`config.mk`:
```
export PLATFORM = ihp-sg13g2
export DESIGN_NAME = mem_port_arbiter_flat
export DESIGN_NICKNAME = d
export VERILOG_FILES = /design/src/rtl/mem_port_if.sv /design/src/rtl/mem_port_arbiter.sv /design/src/flat_wrapper.sv
export SDC_FILE = /design/constraint.sdc
export NUM_CORES = 1
export LEC_CHECK = 0
export ABC_AREA = 1
export BUFFER_PORTS_ARGS = -buffer_cell sg13g2_buf_2
export CAP_MARGIN = 20
export CELL_PAD_IN_SITES_DETAIL_PLACEMENT = 0
export CELL_PAD_IN_SITES_GLOBAL_PLACEMENT = 1
export CORE_MARGIN = 20
export CORE_UTILIZATION = 29
export DETAILED_ROUTE_END_ITERATION = 7
export PLACE_DENSITY_LB_ADDON = 0.1
export SKIP_LAST_GASP = 1
export SLEW_MARGIN = 40
export SYNTH_ARGS = -nofsm -noshare
export SYNTH_HDL_FRONTEND = slang
export SYNTH_SLANG_ARGS = --single-unit
```
`constraint.sdc`:
```
create_clock -name clk -period 1 [get_ports clk]
set_clock_uncertainty 0.2 [all_clocks]
set_input_delay 0.05 -clock clk [delete_from_list [all_inputs] [get_ports clk]]
set_output_delay 0.05 -clock clk [all_outputs]
set_load 0.1 [all_outputs]
```
`src/rtl/mem_port_if.sv`:
```
// Signal bundle between the two requesters, the shared memory port and the arbiter.
// Each requester raises req with its address, write data and we. It holds all of them
// stable until gnt is seen high. A request is accepted in a cycle where req && gnt.
// rvalid is a one-cycle pulse with no back-pressure; rdata is valid while it is high.
interface mem_port_if;
    logic        if_req;
    logic [31:0] if_addr;
    logic        if_gnt;
    logic        if_rvalid;
    logic [31:0] if_rdata;

    logic        d_req;
    logic [31:0] d_addr;
    logic [31:0] d_wdata;
    logic [3:0]  d_we;
    logic        d_gnt;
    logic        d_rvalid;
    logic [31:0] d_rdata;

    logic        mem_en;
    logic [31:0] mem_addr;
    logic [31:0] mem_wdata;
    logic [3:0]  mem_we;
    logic [31:0] mem_rdata;

    modport slave (
        input  if_req, if_addr, d_req, d_addr, d_wdata, d_we, mem_rdata,
        output if_gnt, if_rvalid, if_rdata, d_gnt, d_rvalid, d_rdata,
        output mem_en, mem_addr, mem_wdata, mem_we
    );

    modport master (
        output if_req, if_addr, d_req, d_addr, d_wdata, d_we, mem_rdata,
        input  if_gnt, if_rvalid, if_rdata, d_gnt, d_rvalid, d_rdata,
        input  mem_en, mem_addr, mem_wdata, mem_we
    );
endinterface

```
`src/rtl/mem_port_arbiter.sv`:
```
// Shares one synchronous memory port between instruction fetch and the data path.
// Data requests win, except that fetch is forced through after STARVE_LIMIT denied cycles.
module mem_port_arbiter #(
    parameter int MEM_LATENCY  = 2,
    parameter int STARVE_LIMIT = 3
) (
    input logic       clk,
    input logic       rst,
    mem_port_if.slave bus
);
    localparam logic [3:0] LIMIT = 4'(STARVE_LIMIT);

    logic [3:0]             starve_cnt;
    logic                   fwin;
    logic                   if_gnt;
    logic                   d_gnt;
    logic                   rd_issue;
    logic [MEM_LATENCY-1:0] tag_v;
    logic [MEM_LATENCY-1:0] tag_d;
    logic                   last_if;
    logic                   last_d;
    logic                   if_rvalid_q;
    logic                   d_rvalid_q;
    logic [31:0]            if_rdata_q;
    logic [31:0]            d_rdata_q;

    assign fwin   = bus.if_req && (!bus.d_req || starve_cnt == LIMIT);
    assign if_gnt = fwin && !rst;
    assign d_gnt  = bus.d_req && !fwin && !rst;

    assign bus.if_gnt    = if_gnt;
    assign bus.d_gnt     = d_gnt;
    assign bus.mem_en    = if_gnt | d_gnt;
    assign bus.mem_addr  = if_gnt ? bus.if_addr : (d_gnt ? bus.d_addr : 32'h0);
    assign bus.mem_we    = d_gnt ? bus.d_we : 4'h0;
    assign bus.mem_wdata = d_gnt ? bus.d_wdata : 32'h0;

    // Only reads enter the tag pipeline; writes complete silently.
    assign rd_issue = if_gnt || (d_gnt && bus.d_we == 4'h0);

    always_ff @(posedge clk) begin
        if (rst || if_gnt || !bus.if_req) begin
            starve_cnt <= 4'h0;
        end else if (starve_cnt != LIMIT) begin
            starve_cnt <= starve_cnt + 4'h1;
        end
    end

    always_ff @(posedge clk) begin
        if (rst) begin
            tag_v <= '0;
            tag_d <= '0;
        end else begin
            tag_v[0] <= rd_issue;
            tag_d[0] <= d_gnt;
            for (int i = 1; i < MEM_LATENCY; i++) begin
                tag_v[i] <= tag_v[i-1];
                tag_d[i] <= tag_d[i-1];
            end
        end
    end

    // The last stage lines up with the cycle in which mem_rdata carries that read's word.
    assign last_if = tag_v[MEM_LATENCY-1] && !tag_d[MEM_LATENCY-1];
    assign last_d  = tag_v[MEM_LATENCY-1] &&  tag_d[MEM_LATENCY-1];

    always_ff @(posedge clk) begin
        if (rst) begin
            if_rvalid_q <= 1'b0;
            d_rvalid_q  <= 1'b0;
            if_rdata_q  <= 32'h0;
            d_rdata_q   <= 32'h0;
        end else begin
            if_rvalid_q <= last_if;
            d_rvalid_q  <= last_d;
            if (last_if) begin
                if_rdata_q <= bus.mem_rdata;
            end
            if (last_d) begin
                d_rdata_q <= bus.mem_rdata;
            end
        end
    end

    assign bus.if_rvalid = if_rvalid_q;
    assign bus.if_rdata  = if_rdata_q;
    assign bus.d_rvalid  = d_rvalid_q;
    assign bus.d_rdata   = d_rdata_q;
endmodule
```
`src/flat_wrapper.sv`:
```
// flat-port wrapper written by rule: the top's interface ports become plain ports
module mem_port_arbiter_flat 
#(
    parameter int MEM_LATENCY  = 2,
    parameter int STARVE_LIMIT = 3
)
  (clk, rst, bus_if_req, bus_if_addr, bus_d_req, bus_d_addr, bus_d_wdata, bus_d_we, bus_mem_rdata, bus_if_gnt, bus_if_rvalid, bus_if_rdata, bus_d_gnt, bus_d_rvalid, bus_d_rdata, bus_mem_en, bus_mem_addr, bus_mem_wdata, bus_mem_we);
  mem_port_if bus_i ();
  input logic clk;
  input logic rst;
  input wire logic [$bits(bus_i.if_req)-1:0] bus_if_req;
  input wire logic [$bits(bus_i.if_addr)-1:0] bus_if_addr;
  input wire logic [$bits(bus_i.d_req)-1:0] bus_d_req;
  input wire logic [$bits(bus_i.d_addr)-1:0] bus_d_addr;
  input wire logic [$bits(bus_i.d_wdata)-1:0] bus_d_wdata;
  input wire logic [$bits(bus_i.d_we)-1:0] bus_d_we;
  input wire logic [$bits(bus_i.mem_rdata)-1:0] bus_mem_rdata;
  output wire logic [$bits(bus_i.if_gnt)-1:0] bus_if_gnt;
  output wire logic [$bits(bus_i.if_rvalid)-1:0] bus_if_rvalid;
  output wire logic [$bits(bus_i.if_rdata)-1:0] bus_if_rdata;
  output wire logic [$bits(bus_i.d_gnt)-1:0] bus_d_gnt;
  output wire logic [$bits(bus_i.d_rvalid)-1:0] bus_d_rvalid;
  output wire logic [$bits(bus_i.d_rdata)-1:0] bus_d_rdata;
  output wire logic [$bits(bus_i.mem_en)-1:0] bus_mem_en;
  output wire logic [$bits(bus_i.mem_addr)-1:0] bus_mem_addr;
  output wire logic [$bits(bus_i.mem_wdata)-1:0] bus_mem_wdata;
  output wire logic [$bits(bus_i.mem_we)-1:0] bus_mem_we;
  assign bus_i.if_req = bus_if_req;
  assign bus_i.if_addr = bus_if_addr;
  assign bus_i.d_req = bus_d_req;
  assign bus_i.d_addr = bus_d_addr;
  assign bus_i.d_wdata = bus_d_wdata;
  assign bus_i.d_we = bus_d_we;
  assign bus_i.mem_rdata = bus_mem_rdata;
  assign bus_if_gnt = bus_i.if_gnt;
  assign bus_if_rvalid = bus_i.if_rvalid;
  assign bus_if_rdata = bus_i.if_rdata;
  assign bus_d_gnt = bus_i.d_gnt;
  assign bus_d_rvalid = bus_i.d_rvalid;
  assign bus_d_rdata = bus_i.d_rdata;
  assign bus_mem_en = bus_i.mem_en;
  assign bus_mem_addr = bus_i.mem_addr;
  assign bus_mem_wdata = bus_i.mem_wdata;
  assign bus_mem_we = bus_i.mem_we;
  mem_port_arbiter #(.MEM_LATENCY(MEM_LATENCY), .STARVE_LIMIT(STARVE_LIMIT)) u_core (.clk(clk), .rst(rst), .bus(bus_i));
endmodule
```
# == Word level (Yosys, flattened, before mapping) ==
# Index checks and enable logic that the tools add are counted.
# Widths: inputs -> output; s select.
# totals
n_memories,0
output_inout_bits,137
regBits,74
romBits,0
latch_bits,0
mem_bits_rw,0
# classes
n_lt_le_gt_ge,0
n_shift,0
bitwise_logic,1
multipliers,0
reduce_logical,17
n_div,0
n_mux,4
n_eq_ne,2
addsub,1
# op_table
op,n
$mux 32,3
$logic_and 1x1->1,7
$logic_not 1->1,5
$add 4x1->4 const B,1
$eq 4x2->1 const B,1
$logic_not 4->1,1
$logic_or 1x1->1,4
$mux 4,1
$ne 4x2->1 const B,1
$or 1x1->1,1

# == Depth between registers and ports, before layout ==
# Gate-level depths: netlist (run 1).
# logic_depth
ltp_word,8
ltp_mapped,8

# == Worst setup path before layout (run 1) ==
# Ideal clock, no wire load.
# synth_path
kind,reg2out
from,reg u_core.starve_cnt[0]
to,out bus_mem_wdata[17]
setup_slack_ps,-475
path_stages_with_launch,9
required_ps,750
t_arrival_ps,1225
n_path_buf,3
cell_sequence,dfrbpq_1 > nand2_2 > inv_2 > nand3_1 > buf_2 > nand2_2 > buf_8 > buf_8 > nor2b_1
# synth_via
elab_chain_cells,7
# synth_lines
item,line_no,text
"start, declared",mem_port_arbiter.sv:13,logic [3:0] starve_cnt;
"start signal, assigned",mem_port_arbiter.sv:45,starve_cnt <= starve_cnt + 4'h1;
$eq 4x2->1,mem_port_arbiter.sv:27,assign fwin = bus.if_req && (!bus.d_req || starve_cnt == LIMIT);
$logic_or 1x1->1,mem_port_arbiter.sv:27,
$logic_and 1x1->1,mem_port_arbiter.sv:27,
$logic_not 1->1,mem_port_arbiter.sv:29,assign d_gnt = bus.d_req && !fwin && !rst;
$logic_and 1x1->1 (2 in a row),mem_port_arbiter.sv:29,
$mux 32,mem_port_arbiter.sv:36,assign bus.mem_wdata = d_gnt ? bus.d_wdata : 32'h0;
"end, declared",flat_wrapper.sv:26,output wire logic [$bits(bus_i.mem_wdata)-1:0] bus_mem_wdata;
# Every way passes these cells.

# == Worst setup path after layout (run 1) ==
# layout_path
from,reg u_core.starve_cnt[1]
to,out bus_mem_addr[26]
# layout_via
elab_chain_cells,8
# layout_lines
item,line_no,text
$eq 4x2->1 (*),mem_port_arbiter.sv:27,
$logic_or 1x1->1 (*),mem_port_arbiter.sv:27,
$logic_and 1x1->1 (*),mem_port_arbiter.sv:27,
$logic_not 1->1,mem_port_arbiter.sv:29,
$logic_and 1x1->1 (2 in a row),mem_port_arbiter.sv:29,
$mux 32,mem_port_arbiter.sv:34,assign bus.mem_addr = if_gnt ? bus.if_addr : (d_gnt ? bus.d_addr : 32'h0);
$mux 32 (*),mem_port_arbiter.sv:34,
"end, declared",flat_wrapper.sv:25,output wire logic [$bits(bus_i.mem_addr)-1:0] bus_mem_addr;
# Mark *: on every way between the ends. The rest lies on a longest branch, timed or not.

==> results of run 1 <==
## routing by layer
layer / up-vias / share of wire / track usage
Metal1: 2418 / - / -
Metal3: 22 / 0.47 / 0.157
Metal5: - / 0 / 0
Metal2: 2000 / 0.52 / 0.212
Metal4: 0 / 0.0045 / 0
## final cells by class
| cell class | instances | area share |
|---|---|---|
| Timing Repair Buffer | 412 | 0.485 |
| Clock buffer | 26 | 0.0517 |
| Tie cell | 74 | 0.0341 |
| Sequential cell | 74 | 0.231 |
| Clock inverter | 6 | 0.00207 |
| Multi-Input combinational cell | 290 | 0.180 |
| Inverter | 44 | 0.0168 |
## power by group through the flow
stage                     combinational (W)  clock (W)  sequential (W)
final                               0.00212    0.00354         0.00412
after floorplan                    0.000782          0         0.00434
after detailed placement            0.00194          0         0.00415
after global routing                0.00220    0.00375         0.00412
after CTS                           0.00208    0.00361         0.00411
after global placement              0.00192          0         0.00415
## critical path, cell delays in order, from the launching register on
cell and delay (ps):
dfrbpq_2 190, nand2_2 60, inv_2 40, nand3_1 70, buf_4 100, buf_2 90
buf_8 80, nand3_1 50, nand2_2 90, buf_16 110
## state kept, by name, summed over array words and instances, names as in the netlist
name / count
u_core.bus.d_rvalid: 1
u_core.tag_d: 2
u_core.tag_v: 2
u_core.bus.if_rvalid: 1
u_core.bus.d_rdata: 32
u_core.bus.if_rdata: 32
u_core.starve_cnt: 4
## kinds of logic after synthesis
logic type / Yosys count / synth area share
xor gates and xnor gates: 2 / 0.00427
and+or+nand+nor: 159 / 0.200
DFF: 74 / 0.533
buffers and inverters: 81 / 0.0901
AOI/OAI and AO/OA: 129 / 0.172
other: 1 / 0.00107
## through the flow
stage           util  cell area, um^2  total power, W  worst slack (ps)  hold slack (ps)
3_5_place_dp   0.597            13400         0.00609              -186             34.5
5_1_grt        0.700            15800          0.0101              -554            -11.8
6_report       0.700            15800         0.00978              -443            -31.7
4_1_cts        0.682            15300         0.00981              -476            -45.8
3_3_place_gp   0.597            13400         0.00607              -155             30.6
2_1_floorplan      -             7640         0.00512              -210            -97.2
## how the worst max path moves through the flow
stage / from / to / cells past startpoint
2_1_floorplan: u_core.starve_cnt[0] / bus_mem_we[0] / 8
3_5_place_dp: u_core.starve_cnt[1] / bus_mem_wdata[20] / 9
3_3_place_gp: u_core.starve_cnt[1] / bus_mem_wdata[23] / 9
6_report: u_core.starve_cnt[1] / bus_mem_addr[26] / 9
5_1_grt: u_core.starve_cnt[1] / bus_mem_wdata[6] / 9
4_1_cts: u_core.starve_cnt[0] / bus_mem_wdata[6] / 9
## cell usage in the layout (no fill, tap or decap)
| cell | netlist | final |
|---|---|---|
| buf_4 | 2 | 33 |
| inv_8 | 0 | 1 |
| buf_8 | 3 | 41 |
| and2_1 | 1 | 1 |
| o21ai_1 | 64 | 64 |
| inv_1 | 42 | 46 |
| nor2_1 | 11 | 6 |
| a21oi_2 | 0 | 1 |
| dfrbpq_2 | 0 | 4 |
| inv_4 | 0 | 2 |
| buf_2 | 21 | 196 |
| nor2b_2 | 0 | 33 |
| tiehi | 1 | 74 |
| inv_2 | 2 | 1 |
| nand3_1 | 67 | 67 |
| dlygate4sd3_1 | 0 | 39 |
| xor2_1 | 2 | 2 |
| buf_1 | 11 | 33 |
| nor2b_1 | 35 | 2 |
| nand2_1 | 39 | 3 |
| dfrbpq_1 | 74 | 70 |
| nand2_2 | 3 | 39 |
| nor3_1 | 1 | 1 |
| a21oi_1 | 65 | 64 |
| buf_16 | 0 | 96 |
| nor2_2 | 2 | 7 |
## timing repair
action                     CTS  global route
hold endpoints to repair    73             1
gates resized for setup     42            64
setup buffers               16            10
pin swaps                    5            17
setup endpoints to repair  104           157
==> qor.csv, run 1 <==
metric;value;unit
status;finished, violations left;
failing checks;hold timing, fanout limit, setup timing;
number of library cell types mapped by synthesis;19;
dpl cells;839;
vias per cell;4.79;
Overall Global Routing Usage;0.0908;
Final Cycle Share;1.44;
Site Rows;39;
multi-input logic area;2830;um^2
largest net degree at the start of global routing;17;
global-route wire length before repair;36.9;mm
Slew Limit Fails;0;
via count;4440;
initial cell density of the core;0.302;
synthesized area;6810;um^2
CTS Buf Count;17;
Hold WS;-31.7;ps
# IOs;273;
WL Metal2;13.4;mm
Pleak;655;nW
Synth top cells by count;dfrbpq_1 (74), nand3_1 (67), a21oi_1 (65), o21ai_1 (64), inv_1 (42);
unrepaired setup endpoints after global routing;true;
Syn Area/Cell;15.3;um^2
Cell Pwr Density;621;nW/um^2
worst hold path class;input port to register;
chip height;193;um
R2R cell count;6;
Hold Fails Final Rpt;2;
antenna-violating nets left;0;
commonest register cell after synthesis;dfrbpq_1;
Tightest Pin Transition;232;ps
cell taking the most area after synthesis;dfrbpq_1;
synthesized instance count;446;
count leader, synth;dfrbpq_1;
Worst Setup Start Kind;register;
# diodes;0;
PortBufs;272;
First-pass DRT Iterations;4;
CTS Hold Bufs;39;
CTS tree;done;
Clk Latency, worst-skew pair;290;ps
Hold EP;u_core.tag_v[0];
R2R Path Start;u_core.tag_v[1];
fin nets;1049;
die area;37300;um^2
Synthesis Warnings;1;
Slew HR;0.907;
Tmin final;1440;ps
n_taps;0;
P_sw;0.00216;W
Max-Cap Viols;0;
Reg clk slew, reported paths;30;ps
share of cells above drive strength 1;0.490;
die width;193;um
Synth top area share;0.533;
Remaining Overflow, GRT;0;
Placer Congestion;0.681;
WP data required;750;ps
max-fanout violation count;1;
routed wire length per instance;27.8;um
fraction of power consumed by sequential logic;0.421;
cell internal pwr;0.00762;W
fill cell count;985;
clock network fraction of design power;0.362;
CORE AREA;22500;um^2
Initial DRC Count;179;
register area;3630;um^2
P&R area growth vs syn;132;%
Routed WL;25.7;mm
vias in the first global route;4888;
Non-Filler Instances;926;
Sink Count;74;
Hold Startpoint;rst;
setup TNS;-29840;ps
maximum vdd drop;20.1;mV
DR WL Metal3;12.2;mm
Synth Register Bits;74;
worst setup margin;-443;ps
H-tree Lvls;4;
reg2reg setup slack;-60;ps
top post-synthesis cells by area;dfrbpq_1 (53%), nand3_1 (8.9%), a21oi_1 (8.7%);
end of the worst register-to-register path;u_core.bus.if_rdata[3];
Setup CP Type;register to primary output;
CP arrival;1190;ps
Logic pwr share;0.217;
f_max;693;MHz
Net Sw Frac;0.221;
CTS Root Cell;buf_8;
CP Capture Type;primary output;
Metal4 wire len;115;um
post-DP HPWL;21.7;mm
DR DRC count;0;
initial antenna violation count;0;
Hold Path Stages;5;
sequential area share after synthesis;0.533;
Clock Path Buffers;2;
CP Max Fanout;6;
setup violators final;90;
Note: power is estimated with default switching activity, not from simulation.
==> run 2: changes to the inputs <==
GPL_TIMING_DRIVEN = 0   (was unset)
==> run 2 against run 1 <==
Effect of this change:
- the run still ends with hold timing, fanout limit, setup timing unresolved
- routed wire length up 7.8%
- clock-buffer cell count unchanged
- fmax shrank 7.4%
- setup slack worse by 120 ps
- utilization is 2.5 points lower
- first-iteration DRC count increased by 18%
- register-to-register slack worse by 340 ps
- hold slack worse by 220 ps
- critical endpoint unchanged
- largest cell class unchanged
- highest routed layer is now Metal5
==> qor.csv, run 2 (synthesized netlist as in run 1, its figures left out) <==
metric;value;unit
fin nets;1094;
Site Rows;39;
routed wire length per instance;28.5;um
# IOs;273;
Tightest Pin Transition;232;ps
CORE AREA;22500;um^2
f_max;642;MHz
DR DRC count;0;
CP Max Fanout;8;
dpl cells;828;
initial cell density of the core;0.302;
First-pass DRT Iterations;4;
Remaining Overflow, GRT;0;
worst hold path class;input port to register;
Slew HR;0.907;
WP data required;750;ps
P&R area growth vs syn;123;%
setup violators final;133;
CP Capture Type;primary output;
H-tree Lvls;4;
Hold Fails Final Rpt;6;
post-DP HPWL;20.2;mm
Final Cycle Share;1.56;
CTS Buf Count;17;
n_taps;0;
vias in the first global route;5294;
Max-Cap Viols;0;
# diodes;0;
chip height;193;um
Sink Count;74;
via count;4840;
Initial DRC Count;211;
die area;37300;um^2
max-fanout violation count;1;
vias per cell;4.98;
CP arrival;1310;ps
antenna-violating nets left;0;
die width;193;um
Cell Pwr Density;632;nW/um^2
unrepaired setup endpoints after global routing;true;
Clk Latency, worst-skew pair;290;ps
initial antenna violation count;0;
Hold WS;-249;ps
maximum vdd drop;6.23;mV
Pleak;656;nW
CTS Root Cell;buf_8;
PortBufs;272;
Tmin final;1560;ps
fill cell count;1050;
most frequent cells in the layout;buf_2 (201), buf_8 (95), tiehi (74);
commonest non-fill, non-tap cell in the layout;buf_2;
status;finished, violations left;
Slew Limit Fails;0;
Final Util;0.675;
worst setup margin;-559;ps
Placer Congestion;0.688;
largest net degree at the start of global routing;17;
Clock Path Buffers;2;
failing checks;hold timing, fanout limit, setup timing;
Worst Setup Start Kind;register;
Reg clk slew, reported paths;30;ps
global-route wire length before repair;39.7;mm
Setup CP Type;register to primary output;
Routed WL;27.7;mm
Non-Filler Instances;971;
Overall Global Routing Usage;0.0973;
share of cells above drive strength 1;0.491;
CTS tree;done;
-- run 2: cell count changes in the layout (fill, tap and decap cells not counted), moves of 2 or more --
cell           change
buf_4              -3
dlygate4sd3_1      +2
buf_8             +54
buf_16            -49
buf_2              +5
a21oi_1           -14
buf_1             +36
a21oi_2           +14
-- run 2: per-layer routing --
| layer | up-vias | wire length [um] | share of wire | GRT usage |
|---|---|---|---|---|
| Metal1 | 2506 | - | - | - |
| Metal2 | 2203 | 14900 | 0.54 | 0.241 |
| Metal3 | 129 | 12200 | 0.44 | 0.155 |
| Metal4 | 2 | 675 | 0.024 | 0.00277 |
| Metal5 | - | 3 | 0.00011 | 0 |
-- run 2: repair_timing --
item	CTS	global route
endpoints found under the setup margin	134	165
hold buffers	40	1
pin swaps	19	47
hold endpoints to repair	72	6
setup buffers	71	31
resized for setup	258	111
-- run 2: worst paths after layout --
kind / start / end / cells after the start / slack (ps)
worst min-delay path: rst / u_core.bus.d_rvalid / 2 / -250
worst max register to register: u_core.starve_cnt[1] / u_core.starve_cnt[2] / 13 / -400
worst min register to register: u_core.bus.d_rdata[7] / u_core.bus.d_rdata[7] / 2 / 130
worst max-delay path: u_core.starve_cnt[1] / bus_mem_addr[26] / 11 / -560
-- run 2: worst max-delay path: stages, from the launching register on --
cell and delay (ps):
dfrbpq_2 190, nand2_2 70, inv_2 40, nand3_1 70, buf_4 100, buf_1 80, buf_8 80, buf_8 70
buf_8 80, nand3_1 50, nand2_2 80, buf_8 120
-- run 2: layout make-up --
class | count | area (um^2) | share of cell area
timing repair buffer | 428 | 6380 | 0.420
sequential | 74 | 3630 | 0.239
multi-input combinational | 290 | 2920 | 0.192
clock buffer | 26 | 815 | 0.0536
buffer | 29 | 606 | 0.0399
tie | 74 | 537 | 0.0354
inverter | 44 | 267 | 0.0176
clock inverter | 6 | 32.7 | 0.00215
-- run 2: stage by stage --
| step | instance area [um^2] | total power (W) | setup WS, ps | TNS [ps] |
|---|---|---|---|---|
| floorplan | 7640 | 0.00512 | -210 | -10210 |
| finish | 15200 | 0.00960 | -559 | -38630 |
| global placement | 10100 | 0.00551 | -236 | -16820 |
| global route | 15200 | 0.00986 | -630 | -46720 |
| CTS | 14200 | 0.00955 | -558 | -38320 |
| detailed placement | 10400 | 0.00554 | -774 | -49890 |
-- run 2: power breakdown --
part	switching, W	internal, W
Sequential	0.0000241	0.00409
Combinational	0.00110	0.000825
Clock	0.00104	0.00251
==> run 3: changes to the inputs <==
SETUP_SLACK_MARGIN = 0.02   (was unset)
==> run 3 against run 2 <==
Effect of this change:
- the run still ends with hold timing, fanout limit, setup timing unresolved
- critical path depth unchanged
- critical endpoint is now bus_mem_wdata[31]
- power increased by 0.55%
- via count is 1.2% lower
- die area is the same
- first-iteration DRC count up 1.4%
- fmax rose by 0.85%
- combinational power rose by 2%
- sequential cell count did not move
- highest routed layer unchanged
- cell area is 1.9% higher
- global-route usage increased by 0.24 points
- register-to-register slack improved by 260 ps
- setup slack improved by 13 ps
==> qor.csv, run 3 (synthesized netlist as in run 1, its figures left out) <==
metric;value;unit
Clock Path Buffers;2;
CTS Buf Count;17;
Cell Pwr Density;623;nW/um^2
Sink Count;74;
Setup CP Type;register to primary output;
Remaining Overflow, GRT;0;
unrepaired setup endpoints after global routing;true;
PortBufs;272;
routed wire length per instance;29.5;um
Non-Filler Instances;964;
initial antenna violation count;0;
CP arrival;1300;ps
fin nets;1087;
Initial DRC Count;214;
max-fanout violation count;1;
# diodes;0;
f_max;647;MHz
die area;37300;um^2
dpl cells;828;
Hold WS;-254;ps
status;finished, violations left;
Tmin final;1550;ps
largest net degree at the start of global routing;17;
antenna-violating nets left;0;
via count;4780;
Site Rows;39;
most frequent cells in the layout;buf_2 (163), buf_8 (95), tiehi (74);
CP Capture Type;primary output;
Pleak;652;nW
DR DRC count;0;
PnR Total Power;0.00965;W
# IOs;273;
vias per cell;4.96;
n_taps;0;
Routed WL;28.4;mm
fill cell count;1008;
worst setup margin;-545;ps
WL Metal2;15.7;mm
die width;193;um
post-DP HPWL;20.2;mm
R2R cell count;10;
vias in the first global route;5328;
Hold Path Stages;2;
Final Cycle Share;1.55;
worst hold path class;input port to register;
CP Max Fanout;5;
Slew HR;0.907;
placed instance area;10400;um^2
Clk Latency, worst-skew pair;290;ps
setup violators final;131;
post-route design area;15500;um^2
P&R area growth vs syn;127;%
commonest non-fill, non-tap cell in the layout;buf_2;
DR WL Metal3;12.1;mm
Metal4 wire len;485;um
First-pass DRT Iterations;4;
Overall Global Routing Usage;0.0997;
global-route wire length before repair;40.5;mm
H-tree Lvls;4;
Slew Limit Fails;0;
maximum vdd drop;8.42;mV
Reg clk slew, reported paths;30;ps
Max-Cap Viols;0;
initial cell density of the core;0.302;
WP data required;750;ps
CORE AREA;22500;um^2
Worst Setup Start Kind;register;
chip height;193;um
CTS tree;done;
failing checks;hold timing, fanout limit, setup timing;
Tightest Pin Transition;233;ps
share of cells above drive strength 1;0.503;
CTS Root Cell;buf_8;
Hold Fails Final Rpt;6;
Placer Congestion;0.688;
[run 3: per-stage QoR]
| step | utilization | TNS (ps) | hold slack [ps] | setup slack, ps |
|---|---|---|---|---|
| 2_1_floorplan | - | -10210 | -97.2 | -210 |
| 3_3_place_gp | 0.449 | -16820 | 29.3 | -236 |
| 3_5_place_dp | 0.461 | -49890 | 32.2 | -774 |
| 4_1_cts | 0.653 | -39070 | -253 | -558 |
| 5_1_grt | 0.688 | -45100 | -251 | -629 |
| 6_report | 0.688 | -37180 | -254 | -545 |
[run 3: worst max-delay path: stages (launching register included)]
cell	delay, ps
dfrbpq_2	180
nand2_2	40
inv_2	40
nand3_1	40
buf_4	100
nand2_2	70
buf_8	100
buf_16	70
buf_1	80
buf_2	80
nor2b_2	70
buf_8	120
[run 3: layout make-up]
type                       count  area (um^2)  share of cell area
timing repair buffer         420         6580               0.425
sequential                    74         3630               0.235
multi-input combinational    290         2960               0.191
clock buffer                  26          815              0.0526
buffer                        30          650              0.0420
tie                           74          537              0.0347
inverter                      44          274              0.0177
clock inverter                 6         32.7             0.00211
[run 3: report_power, final]
part	total (W)	internal (W)	switching, W
clock network	0.00356	0.00251	0.00105
registers	0.00412	0.00409	0.0000267
logic	0.00197	0.000851	0.00112
[run 3: metal layers]
| metal | GRT usage | vias up | share of wire |
|---|---|---|---|
| Metal5 | 0 | - | 0.0012 |
| Metal3 | 0.156 | 101 | 0.43 |
| Metal4 | 0.00265 | 4 | 0.017 |
| Metal2 | 0.251 | 2173 | 0.55 |
| Metal1 | - | 2502 | - |
[run 3: path summary, 6_finish.rpt]
check | from | slack, ps | end
worst max-delay path | u_core.starve_cnt[1] | -550 | bus_mem_wdata[31]
worst min-delay path | rst | -250 | u_core.bus.d_rvalid
worst max register to register | u_core.starve_cnt[1] | -140 | u_core.tag_d[0]
worst min register to register | u_core.bus.d_rdata[7] | 130 | u_core.bus.d_rdata[7]
[run 3: repair_timing]
action	CTS	global route
pin swaps	21	42
hold buffers	40	1
endpoints found under the hold margin	72	6
setup endpoints to repair	158	182
resized for setup	302	122
setup buffers	82	27
